`src/rtl/shifter_pkg.sv`:
```
// Shared types for the sequential shifter.
//   shift_op_t    : operation encoding on the op port
//   shift_state_t : controller state encoding
package shifter_pkg;

  typedef enum logic [1:0] {
    SH_SLL = 2'b00,
    SH_SRL = 2'b01,
    SH_SRA = 2'b10,
    SH_ROL = 2'b11
  } shift_op_t;

  typedef enum logic [1:0] {
    ST_IDLE  = 2'b00,
    ST_SHIFT = 2'b01,
    ST_DONE  = 2'b10
  } shift_state_t;

endpackage

```
`src/rtl/shifter_seq_step.sv`:
```
// shift_step: combinational single-step shifter.
//   i_acc    : word to shift
//   i_op     : SLL / SRL / SRA / ROL
//   i_k      : amount for this step (the parent keeps it <= STEP)
//   o_result : shifted word
// Rotate datapath only exists when SHIFTER_SEQ_ROTATE_EN is defined;
// otherwise op=11 behaves as SLL.
module shift_step
  import shifter_pkg::*;
#(
  parameter int N       = 16,
  parameter int SHAMT_W = $clog2(N)
) (
  input  logic [N-1:0]       i_acc,
  input  shift_op_t          i_op,
  input  logic [SHAMT_W-1:0] i_k,
  output logic [N-1:0]       o_result
);

`ifdef SHIFTER_SEQ_ROTATE_EN
  // Right-shift amount for the wrapped-around bits; k=0 gives N, i.e. nothing.
  logic [SHAMT_W:0] w_back;
  assign w_back = (SHAMT_W+1)'(N) - {1'b0, i_k};
`endif

  always_comb begin
    o_result = i_acc << i_k;
    case (i_op)
      SH_SRL: o_result = i_acc >> i_k;
      SH_SRA: o_result = N'($signed(i_acc) >>> i_k);
`ifdef SHIFTER_SEQ_ROTATE_EN
      SH_ROL: o_result = (i_acc << i_k) | (i_acc >> w_back);
`endif
      default: o_result = i_acc << i_k;
    endcase
  end

endmodule

```
`src/rtl/shifter_seq.sv`:
```
// shifter_seq: multi-cycle SLL/SRL/SRA (optional ROL) shifter, at most
// STEP bits per cycle, valid/ready handshake on both sides.
// Ports:
//   clk, rst_n          : clock, async active-low reset
//   in_valid / in_ready : request handshake (ready only in IDLE)
//   op, shamt, data_in  : operation, amount (0..N-1), operand
//   out_valid/out_ready : result handshake (valid only in DONE)
//   data_out            : result, zero outside DONE
//   busy                : high in SHIFT or DONE
// Optional feature macro: SHIFTER_SEQ_ROTATE_EN (op=11 is ROL).
//
// state    | meaning
// ST_IDLE  | waiting for a request, in_ready=1
// ST_SHIFT | shifting min(STEP,rem) bits per cycle
// ST_DONE  | result held on data_out until out_ready
module shifter_seq
  import shifter_pkg::*;
#(
  parameter int N       = 16,
  parameter int STEP    = 1,
  parameter int SHAMT_W = $clog2(N)
) (
  input  logic               clk,
  input  logic               rst_n,
  input  logic               in_valid,
  output logic               in_ready,
  input  shift_op_t          op,
  input  logic [SHAMT_W-1:0] shamt,
  input  logic [N-1:0]       data_in,
  output logic               out_valid,
  input  logic               out_ready,
  output logic [N-1:0]       data_out,
  output logic               busy
);

  // STEP may equal N, which does not fit in SHAMT_W bits.
  localparam logic [SHAMT_W:0] STEP_W = (SHAMT_W+1)'(STEP);

  shift_state_t        r_state;
  logic [N-1:0]        r_acc;
  logic [SHAMT_W-1:0]  r_rem;
  shift_op_t           r_op;

  logic [SHAMT_W-1:0]  w_k;
  logic [N-1:0]        w_shifted;

  // rem <= N-1, so whenever rem > STEP the STEP value itself fits SHAMT_W.
  assign w_k = ({1'b0, r_rem} > STEP_W) ? STEP_W[SHAMT_W-1:0] : r_rem;

  shift_step #(
    .N       (N),
    .SHAMT_W (SHAMT_W)
  ) u_step (
    .i_acc    (r_acc),
    .i_op     (r_op),
    .i_k      (w_k),
    .o_result (w_shifted)
  );

  always_ff @(posedge clk or negedge rst_n) begin
    if (!rst_n) begin
      r_state <= ST_IDLE;
      r_acc   <= '0;
      r_rem   <= '0;
      r_op    <= SH_SLL;
    end else begin
      case (r_state)
        ST_IDLE: begin
          if (in_valid) begin
            r_acc   <= data_in;
            r_op    <= op;
            r_rem   <= shamt;
            r_state <= (shamt == '0) ? ST_DONE : ST_SHIFT;
          end
        end
        ST_SHIFT: begin
          r_acc <= w_shifted;
          r_rem <= r_rem - w_k;
          if (r_rem == w_k) r_state <= ST_DONE;
        end
        ST_DONE: begin
          if (out_ready) r_state <= ST_IDLE;
        end
        default: r_state <= ST_IDLE;
      endcase
    end
  end

  assign in_ready  = (r_state == ST_IDLE);
  assign out_valid = (r_state == ST_DONE);
  assign busy      = (r_state == ST_SHIFT) || (r_state == ST_DONE);
  assign data_out  = (r_state == ST_DONE) ? r_acc : '0;

endmodule
```
`config.mk`:
```
export PLATFORM = asap7
export DESIGN_NAME = shifter_seq
export DESIGN_NICKNAME = d
export VERILOG_FILES = /design/src/rtl/shifter_pkg.sv /design/src/rtl/shifter_seq_step.sv /design/src/rtl/shifter_seq.sv
export SDC_FILE = /design/constraint.sdc
export NUM_CORES = 1
export LEC_CHECK = 0
export ABC_CLOCK_PERIOD_IN_PS = 335
export BUFFER_PORTS_ARGS = -buffer_cell BUFx2_ASAP7_75t_R
export CORE_MARGIN = 1
export CORE_UTILIZATION = 40
export CORNER = BC
export DETAILED_ROUTE_END_ITERATION = 12
export GPL_ROUTABILITY_DRIVEN = 0
export PLACE_DENSITY_LB_ADDON = 0.3
export SLEW_MARGIN = 25
export SYNTH_ARGS = -nofsm -noshare
export SYNTH_HDL_FRONTEND = slang
export SYNTH_HIERARCHICAL = 1
export SYNTH_MINIMUM_KEEP_SIZE = 0
export SYNTH_SLANG_ARGS = --single-unit
export TNS_END_PERCENT = 10
```
`constraint.sdc`:
```
# times in ps, capacitances in fF
create_clock -name clk -period 335 [get_ports clk]
set_input_delay 50.25 -clock clk [delete_from_list [all_inputs] [get_ports clk]]
set_output_delay 50.25 -clock clk [all_outputs]
set_load 0.5 [all_outputs]
```
==> results.py, run 1 <==
metrics = {
    "status": {
        "status": "complete, no violations",
    },
    "clock_tree": {
        "cts-hold-fix-buffers": 0,
        "cts_tree": "done",
        "cts_resized": 0,
        "clock_path_buffers": 2,
        "htree_num_levels": 1,
        "clkSinkCount": 24,
        "cts_inserted_buffers": 3,
        "insertion_delay_ps": 41,
        "clk_pin_slew_worst_paths_ps": 20,
        "cts_root_buffer": "BUFx4",
        "post-cts-setup-buffers": 0,
    },
    "grt": {
        "grt_use_m2": 0.229,
        "overflow": 0,
        "grt_pass1_wl_mm": 2.03,
        "busiest_layer": "M2",
        "grt_use_m3": 0.192,
        "grt_use_m4": 0.0194,
        "track_usage": 0.0932,
        "grt_max_degree": 50,
        "grt_pass1_vias": 4002,
    },
    "job": {
        "cap_violations": 0,
    },
    "power_and_ir_drop": {
        "power.density_mw_per_mm2": 29600,
        "irDropWorstVdd_mv": 14.2,
        "p_leak_uw": 0.0288,
    },
    "critical_path": {
        "slowest_stage": "DFFASRHQNx1",
        "critPathLaunchType": "flop",
        "required_ps": 373,
        "cp_common_cell": "AND3x1",
        "crit_fanout": 49,
        "crit_type": "reg2reg",
        "arrival_ps": 352,
        "end_kind": "flop",
        "path_cells": "AND2x2, AND3x1, INVx1, BUFx6f, NAND2x2, OAI21x1, OA22x2, OA211x2, OR5x1, AND3x1, AO21x1, OA21x2",
        "cp_slowest_stage_delay_ps": 52,
    },
    "finish": {
        "diodes": 0,
        "seq_area_um2": 9.10,
        "drive_gt1_frac": 0.342,
        "nets": 518,
        "multi_input_area_um2": 34.1,
        "fill_cells": 672,
        "area_growth_pct": 10.7,
    },
    "drt": {
        "wl_per_cell_um": 2.31,
        "vias_per_cell": 8.00,
        "drt-total-wl_mm": 1.32,
        "first_pass_iters": 4,
        "route.detailed.drc": 0,
        "drt-initial-drc-count": 172,
        "vias": 4567,
        "ant_nets": 0,
    },
    "sta": {
        "relSlewSlack": 0.649,
        "worst_slack_ps": 21.0,
        "finalSetupViolCount": 0,
        "worstMarginPinSlew_ps": 112,
        "rsz0062_at_grt": "false",
        "period_needed_ps": 314,
        "hold_ws_ps": 16.8,
        "final.setup.tns_ps": 0,
        "hold_viol": 0,
        "fin_crit_sh": 0.937,
        "clock_skew_ps": 3.49,
        "slew_violations": 0,
        "max_freq_mhz": 3180,
    },
    "placed_design": {
        "port-buffer-count": 44,
        "dp_hpwl_um": 990,
        "pre_cts_slack_ps": 38.7,
    },
    "yosys": {
        "synth_area_um2": 48.4,
        "synth_cells": 433,
        "yosys_warnings": 33,
        "synth-seq-cells": 24,
        "yosysSeqAreaShare": 0.188,
        "synthArstFlopShare": 1.00,
        "yosys_most_used_dff": "DFFASRHQNx1",
        "avgSynthCellArea_um2": 0.112,
        "ys_types": 37,
    },
    "min_path": {
        "hold_path.class": "in2async",
    },
    "floorplanning": {
        "die_w_um": 13.0,
        "initial_core_util": 0.409,
        "io_pins": 45,
        "die_area_um2": 169,
        "core_area_um2": 118,
        "die_h_um": 13.0,
        "rows": 40,
    },
}
through the flow:
step | area, um2 | instances | utilization | power (uW)
after global placement | 53.1 | 567 | 0.449 | 1490
after detailed placement | 53.1 | 567 | 0.449 | 1500
after global routing | 53.6 | 571 | 0.453 | 1640
final | 53.6 | 571 | 0.453 | 1590
after CTS | 53.6 | 571 | 0.453 | 1570
after floorplan | 50.1 | 472 | - | 1390
cell families (layout without fill, tap and decap cells):
logic type	Yosys count	after routing	share of synthesized area
AO/OA/AOI/OAI	194	194	0.457
AND/OR/NAND/NOR	130	130	0.240
buffers and inverters	81	100	0.107
flip-flops	24	24	0.188
other	2	41	0.00181
XOR/XNOR	2	2	0.00662
layout by cell type, fill, tap and decap left out, types with 2 or more instances in the layout:
| cell | Yosys | routed |
|---|---|---|
| AO21x1 | 51 | 51 |
| OA211x2 | 35 | 35 |
| AOI211x1 | 9 | 9 |
| AOI21x1 | 6 | 6 |
| AO22x1 | 3 | 3 |
| BUFx2 | 22 | 44 |
| OR2x2 | 8 | 8 |
| OAI22x1 | 2 | 2 |
| AND3x1 | 53 | 53 |
| BUFx3 | 8 | 5 |
| TIEHIx1 | 1 | 24 |
| OAI21x1 | 14 | 14 |
| INVx1 | 43 | 43 |
| AO221x1 | 14 | 14 |
| OR5x1 | 2 | 2 |
| AND2x2 | 19 | 19 |
| DFFASRHQNx1 | 24 | 24 |
| OA21x2 | 39 | 39 |
| AO32x1 | 13 | 13 |
| TIELOx1 | 1 | 17 |
| NAND2x1 | 37 | 37 |
| BUFx4 | 0 | 3 |
| OR4x1 | 2 | 2 |
| NOR2x1 | 3 | 3 |
| AO222x2 | 4 | 4 |
| AO211x2 | 2 | 2 |
| INVx2 | 3 | 3 |
| OR3x1 | 3 | 3 |
layer usage:
metal | vias up | share of wire | wire length (um)
M2 | 2449 | 0.35 | 464
M6 | 0 | 0 | 0
M5 | 0 | 0.024 | 31
M7 | - | 0 | 0
M4 | 45 | 0.13 | 173
M1 | 1673 | - | -
M3 | 400 | 0.49 | 650
synthesized netlist by cell type, drive strengths merged, types with 4 or more instances:
cell type,n,area (um2)
AO222,4,0.700
OR2,8,0.700
NAND2,38,3.38
OA211,35,4.08
AO221,14,2.04
AO21,51,4.46
DFFASRHQN,24,9.10
INV,46,2.06
AND2,19,1.66
AND3,53,4.64
OAI21,14,1.63
AOI211,9,1.57
AO32,13,1.52
AOI21,6,0.700
OA21,39,3.98
BUF,35,3.12
final timing paths:
| check | from | endpoint | slack (ps) | cells after the start |
|---|---|---|---|---|
| max | r_rem[0] | r_acc[9] | 21 | 12 |
| min | rst_n | r_acc[8] | 17 | 1 |
| max reg2reg | r_rem[0] | r_acc[9] | 21 | 12 |
| min reg2reg | r_acc[3] | r_acc[3] | 49 | 2 |
| max in group asynchronous | rst_n | r_op[0] | 300 | 1 |
| min in group clk | op[0] | r_op[0] | 20 | 2 |
flip-flops by register name, indices dropped and copies added, names as in the netlist:
register / flops
r_state: 2
r_rem: 4
r_op: 2
r_acc: 16
final cells by class:
| type | count | area share |
|---|---|---|
| multi-input cells | 326 | 0.635 |
| flip-flops and latches | 24 | 0.170 |
| repair buffers | 50 | 0.0707 |
| well taps | 80 | 0.0435 |
| inverters | 46 | 0.0383 |
| tie cells | 41 | 0.0334 |
| clock buffers | 4 | 0.00897 |
critical path, delay by kind of cell, from the launching register on:
family                 cells  cell delay [ps]
and+or+nand+nor            5              113
AOI/OAI and AO/OA          5               94
DFF                        1               52
buffers and inverters      2               31
where the power goes:
group | switching, uW | internal (uW)
registers | 46.7 | 198
logic | 689 | 587
clock network | 33.4 | 35.0
No activity file was read; power rests on OpenSTA's default activity.
==> run 2: changes to the inputs <==
--- a/config.mk
+++ b/config.mk
@@ -5,7 +5,7 @@
 export SDC_FILE = /design/constraint.sdc
 export NUM_CORES = 1
 export LEC_CHECK = 0
-export ABC_CLOCK_PERIOD_IN_PS = 335
+export ABC_CLOCK_PERIOD_IN_PS = 330
 export BUFFER_PORTS_ARGS = -buffer_cell BUFx2_ASAP7_75t_R
 export CORE_MARGIN = 1
 export CORE_UTILIZATION = 40
==> constraint.sdc (replaced) <==
# times in ps, capacitances in fF
create_clock -name clk -period 330 [get_ports clk]
set_input_delay 49.5 -clock clk [delete_from_list [all_inputs] [get_ports clk]]
set_output_delay 49.5 -clock clk [all_outputs]
set_load 0.5 [all_outputs]
==> run 2 against run 1 <==
Routed wire length fell by 0.68%. Clock power rose by 1%. Via count fell by 1.5%. Maximum frequency rose by 1.4%. Die area did not move. Power rose by 1.6%. Combinational power barely moved. Setup slack got worse by 0.62 ps. Count of clock-buffer cells in the layout did not move. Global-route usage barely moved. Register-to-register slack barely moved. Cell count rose by 0.18%.
==> results.py, run 2 (synthesized netlist as in run 1, its figures left out) <==
metrics = {
    "clock_tree": {
        "cts_inserted_buffers": 3,
        "clock_path_buffers": 2,
        "cts_resized": 0,
        "cts-hold-fix-buffers": 0,
        "htree_num_levels": 1,
        "cts_tree": "done",
        "clkSinkCount": 24,
        "clk_pin_slew_worst_paths_ps": 20,
        "insertion_delay_ps": 41,
        "post-cts-setup-buffers": 0,
        "cts_root_buffer": "BUFx4",
    },
    "critical_path": {
        "crit_type": "reg2reg",
        "arrival_ps": 338,
        "slowest_stage": "DFFASRHQNx1",
        "required_ps": 358,
        "reg2reg_depth": 12,
        "end_kind": "flop",
        "critPathLaunchType": "flop",
        "cp_slowest_stage_delay_ps": 52,
        "r2r_start": "r_rem[0]",
        "rr_endpoint": "r_acc[8]",
        "path_cells": "AND2x2, AND3x1, INVx1, BUFx6f, NAND2x1, OA211x2, AO21x1, OAI21x1, AO221x1, AND3x1, AO21x1, OA21x2",
        "rrSetupSlack_ps": 20,
        "crit_fanout": 28,
    },
    "finish": {
        "layout_common_cells": "AND3x1 (53), AO21x1 (51), BUFx2 (44)",
        "fin_area_um2": 53.8,
        "top_regs": "r_acc: 16 flops, r_rem: 4 flops",
        "largest_reg_flops": 16,
        "diodes": 0,
        "drive_gt1_frac": 0.343,
        "final_common_cell": "AND3x1",
        "area_growth_pct": 11.0,
        "nets": 519,
        "top_register": "r_acc",
    },
    "grt": {
        "grt_max_degree": 33,
        "grt_pass1_wl_mm": 2.03,
        "grt_use_m3": 0.184,
        "grt_use_m4": 0.0261,
        "grt_use_m2": 0.228,
        "overflow": 0,
        "busiest_layer": "M2",
        "grt_pass1_vias": 3985,
        "track_usage": 0.0932,
    },
    "sta": {
        "max_freq_mhz": 3230,
        "rsz0062_at_grt": "false",
        "finalSetupViolCount": 0,
        "period_needed_ps": 310,
        "slew_violations": 0,
        "hold_ws_ps": 14.0,
        "worstMarginPinSlew_ps": 97.0,
        "relSlewSlack": 0.697,
        "fin_crit_sh": 0.938,
        "final.setup.tns_ps": 0,
        "hold_viol": 0,
        "clock_skew_ps": 2.85,
    },
    "drt": {
        "vias_per_cell": 7.86,
        "drt-initial-drc-count": 168,
        "drt-total-wl_mm": 1.31,
        "wl_per_cell_um": 2.29,
        "route.detailed.drc": 0,
        "ant_nets": 0,
        "vias": 4497,
        "first_pass_iters": 4,
    },
    "floorplanning": {
        "io_pins": 45,
        "core_area_um2": 118,
        "initial_core_util": 0.409,
        "die_area_um2": 169,
        "die_w_um": 13.0,
        "rows": 40,
        "die_h_um": 13.0,
    },
    "placed_design": {
        "port-buffer-count": 44,
        "dp_hpwl_um": 980,
        "placed_area_um2": 53.3,
    },
    "status": {
        "status": "complete, no violations",
    },
    "power_and_ir_drop": {
        "irDropWorstVdd_mv": 13.9,
        "power.density_mw_per_mm2": 30000,
        "p_total_uw": 1620,
        "p_leak_uw": 0.0290,
    },
    "job": {
        "cap_violations": 0,
    },
    "min_path": {
        "hold_path.class": "in2async",
    },
}
## run 2: layer usage
layer	up-vias	wire length [um]
M7	-	0
M6	0	0
M5	0	42
M4	50	180
M3	404	617
M2	2368	469
M1	1675	-
## run 2: through the flow
step / std cells / util / worst slack (ps)
2_1_floorplan: 472 / - / 57.2
3_3_place_gp: 568 / 0.450 / 30.6
3_5_place_dp: 568 / 0.450 / 27.4
4_1_cts: 572 / 0.454 / 23.5
5_1_grt: 572 / 0.454 / 12.2
6_report: 572 / 0.454 / 20.4
## run 2: area by class of cell
| type | instances | area (um2) |
|---|---|---|
| Fill cell | 641 | 64.6 |
| Multi-Input combinational cell | 326 | 34.1 |
| Sequential cell | 24 | 9.10 |
| Timing Repair Buffer | 51 | 3.94 |
| Tap cell | 80 | 2.33 |
| Inverter | 46 | 2.06 |
| Tie cell | 41 | 1.79 |
| Clock buffer | 4 | 0.481 |
## run 2: worst max path at each step
| stage | startpoint | endpoint | slack, ps | cells past startpoint |
|---|---|---|---|---|
| floorplan | r_rem[0] | r_acc[15] | 57 | 13 |
| global placement | r_rem[0] | r_acc[8] | 31 | 12 |
| detailed placement | r_rem[0] | r_acc[5] | 27 | 11 |
| CTS | r_rem[0] | r_acc[5] | 24 | 11 |
| global route | r_rem[0] | r_acc[6] | 12 | 12 |
| finish | r_rem[0] | r_acc[8] | 20 | 12 |
## run 2: worst max-delay path, delay by kind of cell (launching register included)
family                 cells  cell delay [ps]
AO/OA/AOI/OAI              6              111
buffers and inverters      2               52
flip-flops                 1               52
AND/OR/NAND/NOR            4               72
## run 2: report_power, final
part	internal (uW)	leakage (uW)	switching, uW
registers	201	0.00282	42.6
clock network	35.5	0.000381	33.7
logic	600	0.0258	702
==> run 3: changes to the inputs <==
--- a/config.mk
+++ b/config.mk
@@ -5,6 +5,7 @@
 export SDC_FILE = /design/constraint.sdc
 export NUM_CORES = 1
 export LEC_CHECK = 0
+export ABC_AREA = 1
 export ABC_CLOCK_PERIOD_IN_PS = 330
 export BUFFER_PORTS_ARGS = -buffer_cell BUFx2_ASAP7_75t_R
 export CORE_MARGIN = 1
==> run 3 against run 2 <==
Non-clock buffer count down 2. Global-route usage down 0.70 points. Synthesized cell count up 14%. Routed wire length up 3.0%. Largest cell class unchanged. Combinational power down 4%. Clock power down 10%. Critical endpoint is now r_acc[11]. Sequential power down 7%.
==> results.py, run 3 <==
metrics = {
    "clock_tree": {
        "cts_inserted_buffers": 3,
        "clock_path_buffers": 2,
        "clkSinkCount": 24,
        "cts-hold-fix-buffers": 0,
        "htree_num_levels": 1,
        "cts_tree": "done",
        "post-cts-setup-buffers": 0,
        "insertion_delay_ps": 42,
        "cts_resized": 0,
        "cts_root_buffer": "BUFx4",
        "clk_pin_slew_worst_paths_ps": 22,
    },
    "grt": {
        "overflow": 0,
        "grt_pass1_vias": 3954,
        "grt_max_degree": 32,
        "track_usage": 0.0862,
        "grt_pass1_wl_mm": 2.13,
    },
    "finish": {
        "top_register": "r_acc",
        "top_regs": "r_acc: 16 flops, r_rem: 4 flops",
        "largest_reg_flops": 16,
        "area_growth_pct": 7.39,
        "drive_gt1_frac": 0.193,
        "layout_common_cells": "NAND2x1 (83), OAI21x1 (68), AOI21x1 (67)",
        "final_common_cell": "NAND2x1",
        "fin_area_um2": 60.6,
        "nets": 572,
        "fin_cells": 631,
        "diodes": 0,
    },
    "critical_path": {
        "end_kind": "flop",
        "startpoint": "r_rem[3]",
        "required_ps": 358,
        "critPathLaunchType": "flop",
        "cp_common_cell": "NAND2x1",
        "cp_slowest_stage_delay_ps": 52,
        "rr_endpoint": "r_acc[11]",
        "crit_type": "reg2reg",
        "crit_fanout": 19,
        "crit_family": "simple AND/OR/NAND/NOR gates",
        "path_cells": "NAND2x1, NOR2x1, NAND2x1, BUFx6f, INVx11, NAND2x1, NAND2x1, NAND2x1, NAND3x1, AOI22x1, NAND2x1, OAI21x1, OAI21x1",
        "arrival_ps": 308,
        "rrSetupSlack_ps": 50,
        "slowest_stage": "DFFASRHQNx1",
        "crit_buf_inv": 2,
        "reg2reg_depth": 13,
        "r2r_start": "r_rem[3]",
    },
    "sta": {
        "slew_violations": 0,
        "relSlewSlack": 0.584,
        "clock_skew_ps": 2.41,
        "hold_viol": 0,
        "fin_crit_sh": 0.848,
        "worstMarginPinSlew_ps": 133,
        "rsz0062_at_grt": "false",
        "max_freq_mhz": 3570,
        "finalSetupViolCount": 0,
        "worst_slack_ps": 50.1,
        "period_needed_ps": 280,
        "final.setup.tns_ps": 0,
    },
    "drt": {
        "ant_nets": 0,
        "wl_m2_um": 541,
        "wl_per_cell_um": 2.14,
        "drt-total-wl_mm": 1.35,
        "first_pass_iters": 4,
        "drt-initial-drc-count": 72,
        "route.m4.wl_um": 118,
        "routed.top_layer": "M5",
        "route.detailed.drc": 0,
        "vias_per_cell": 7.00,
        "wl_m3_um": 670,
        "vias": 4415,
    },
    "yosys": {
        "synth_commonest_cells": "NAND2x1 (83), OAI21x1 (68), AOI21x1 (67)",
        "synthArstFlopShare": 1.00,
        "synth_xor_area_frac": 0.00284,
        "synth_area_um2": 56.4,
        "yosysMostFrequentCell": "NAND2x1",
        "synth_area_leaders": "DFFASRHQNx1 (16%), OAI21x1 (14%), AOI21x1 (14%), NAND2x1 (13%), NOR2x1 (6.4%)",
        "synth_comb_area_leader": "compound AO/OA/AOI/OAI gates",
        "yosys_most_used_dff": "DFFASRHQNx1",
        "synth_cells": 493,
        "ys_types": 32,
        "synth_top_area_share": 0.161,
        "synth_top_area_cell": "DFFASRHQNx1",
        "yosys_warnings": 33,
        "yosysSeqAreaShare": 0.161,
        "avgSynthCellArea_um2": 0.114,
        "synthAdderAreaFrac": 0,
        "synth-compound-area-share": 0.365,
        "synth-seq-cells": 24,
        "yosys.area_share.simple": 0.360,
    },
    "placed_design": {
        "dp_hpwl_mm": 1.08,
        "pre_cts_slack_ps": 60.9,
        "port-buffer-count": 44,
        "dp.cells": 627,
        "placed_area_um2": 60.2,
    },
    "power_and_ir_drop": {
        "irDropWorstVdd_mv": 5.34,
        "p_total_uw": 1540,
        "p_leak_uw": 0.0333,
        "power.density_mw_per_mm2": 25400,
    },
    "job": {
        "cap_violations": 0,
    },
    "floorplanning": {
        "io_pins": 45,
        "rows": 43,
        "initial_core_util": 0.411,
        "die_h_um": 13.9,
        "die_w_um": 13.9,
        "core_area_um2": 137,
        "die_area_um2": 192,
    },
    "status": {
        "status": "complete, no violations",
    },
    "min_path": {
        "hold_path.class": "in2async",
    },
}
==> run 3: cell types whose count changed in the layout (fill, tap and decap cells not counted), moves of 33 or more <==
cell / previous run / this run
AOI21x1: 6 / 67
NAND2x1: 37 / 83
NOR2x1: 3 / 41
OA211x2: 35 / 0
OA21x2: 39 / 6
OAI21x1: 14 / 68
==> run 3: final cells by class <==
| cell class | count | area (um2) |
|---|---|---|
| Multi-Input combinational cell | 389 | 41.0 |
| Sequential cell | 24 | 9.10 |
| Inverter | 51 | 2.61 |
| Clock inverter | 1 | 0.0729 |
| Tie cell | 28 | 1.22 |
| Timing Repair Buffer | 49 | 3.70 |
| Clock buffer | 3 | 0.306 |
| Tap cell | 86 | 2.51 |
| Fill cell | 745 | 76.7 |
==> run 3: how the worst max path moves through the flow <==
stage	slack, ps	cells past startpoint	to
global placement	65	13	r_acc[13]
CTS	59	13	r_acc[13]
finish	50	13	r_acc[11]
global route	44	13	r_acc[11]
floorplan	92	13	r_acc[4]
detailed placement	61	13	r_acc[13]
==> run 3: cell families (layout without fill, tap and decap cells) <==
logic type                after synthesis  in the layout
AOI/OAI and AO/OA                     186            186
xor gates and xnor gates                1              1
buffers and inverters                  78            104
DFF                                    24             24
other                                   2             28
and+or+nand+nor                       202            202
==> run 3: routing by layer <==
layer,up-vias,global-route usage
M1,1710,-
M7,-,0
M3,231,0.178
M5,0,0.00771
M4,23,0.0217
M2,2451,0.209
M6,0,0
==> run 3: worst reg2reg max path, delay by kind of cell (launching register included) <==
kind | cells | stage delay, ps
AOI/OAI and AO/OA | 3 | 31
and+or+nand+nor | 8 | 133
buffers and inverters | 2 | 51
DFF | 1 | 52
==> run 3: where the power goes <==
part,leakage [uW],switching (uW),internal (uW)
logic,0.0303,844,402
clock network,0.000277,38.6,23.7
registers,0.00278,33.6,194
==> run 3: through the flow <==
| step | utilization | hold slack (ps) |
|---|---|---|
| after floorplan | - | 32.6 |
| after global placement | 0.438 | 40.3 |
| after detailed placement | 0.438 | 41.6 |
| after CTS | 0.441 | 18.1 |
| after global routing | 0.441 | 15.3 |
| final | 0.441 | 12.5 |
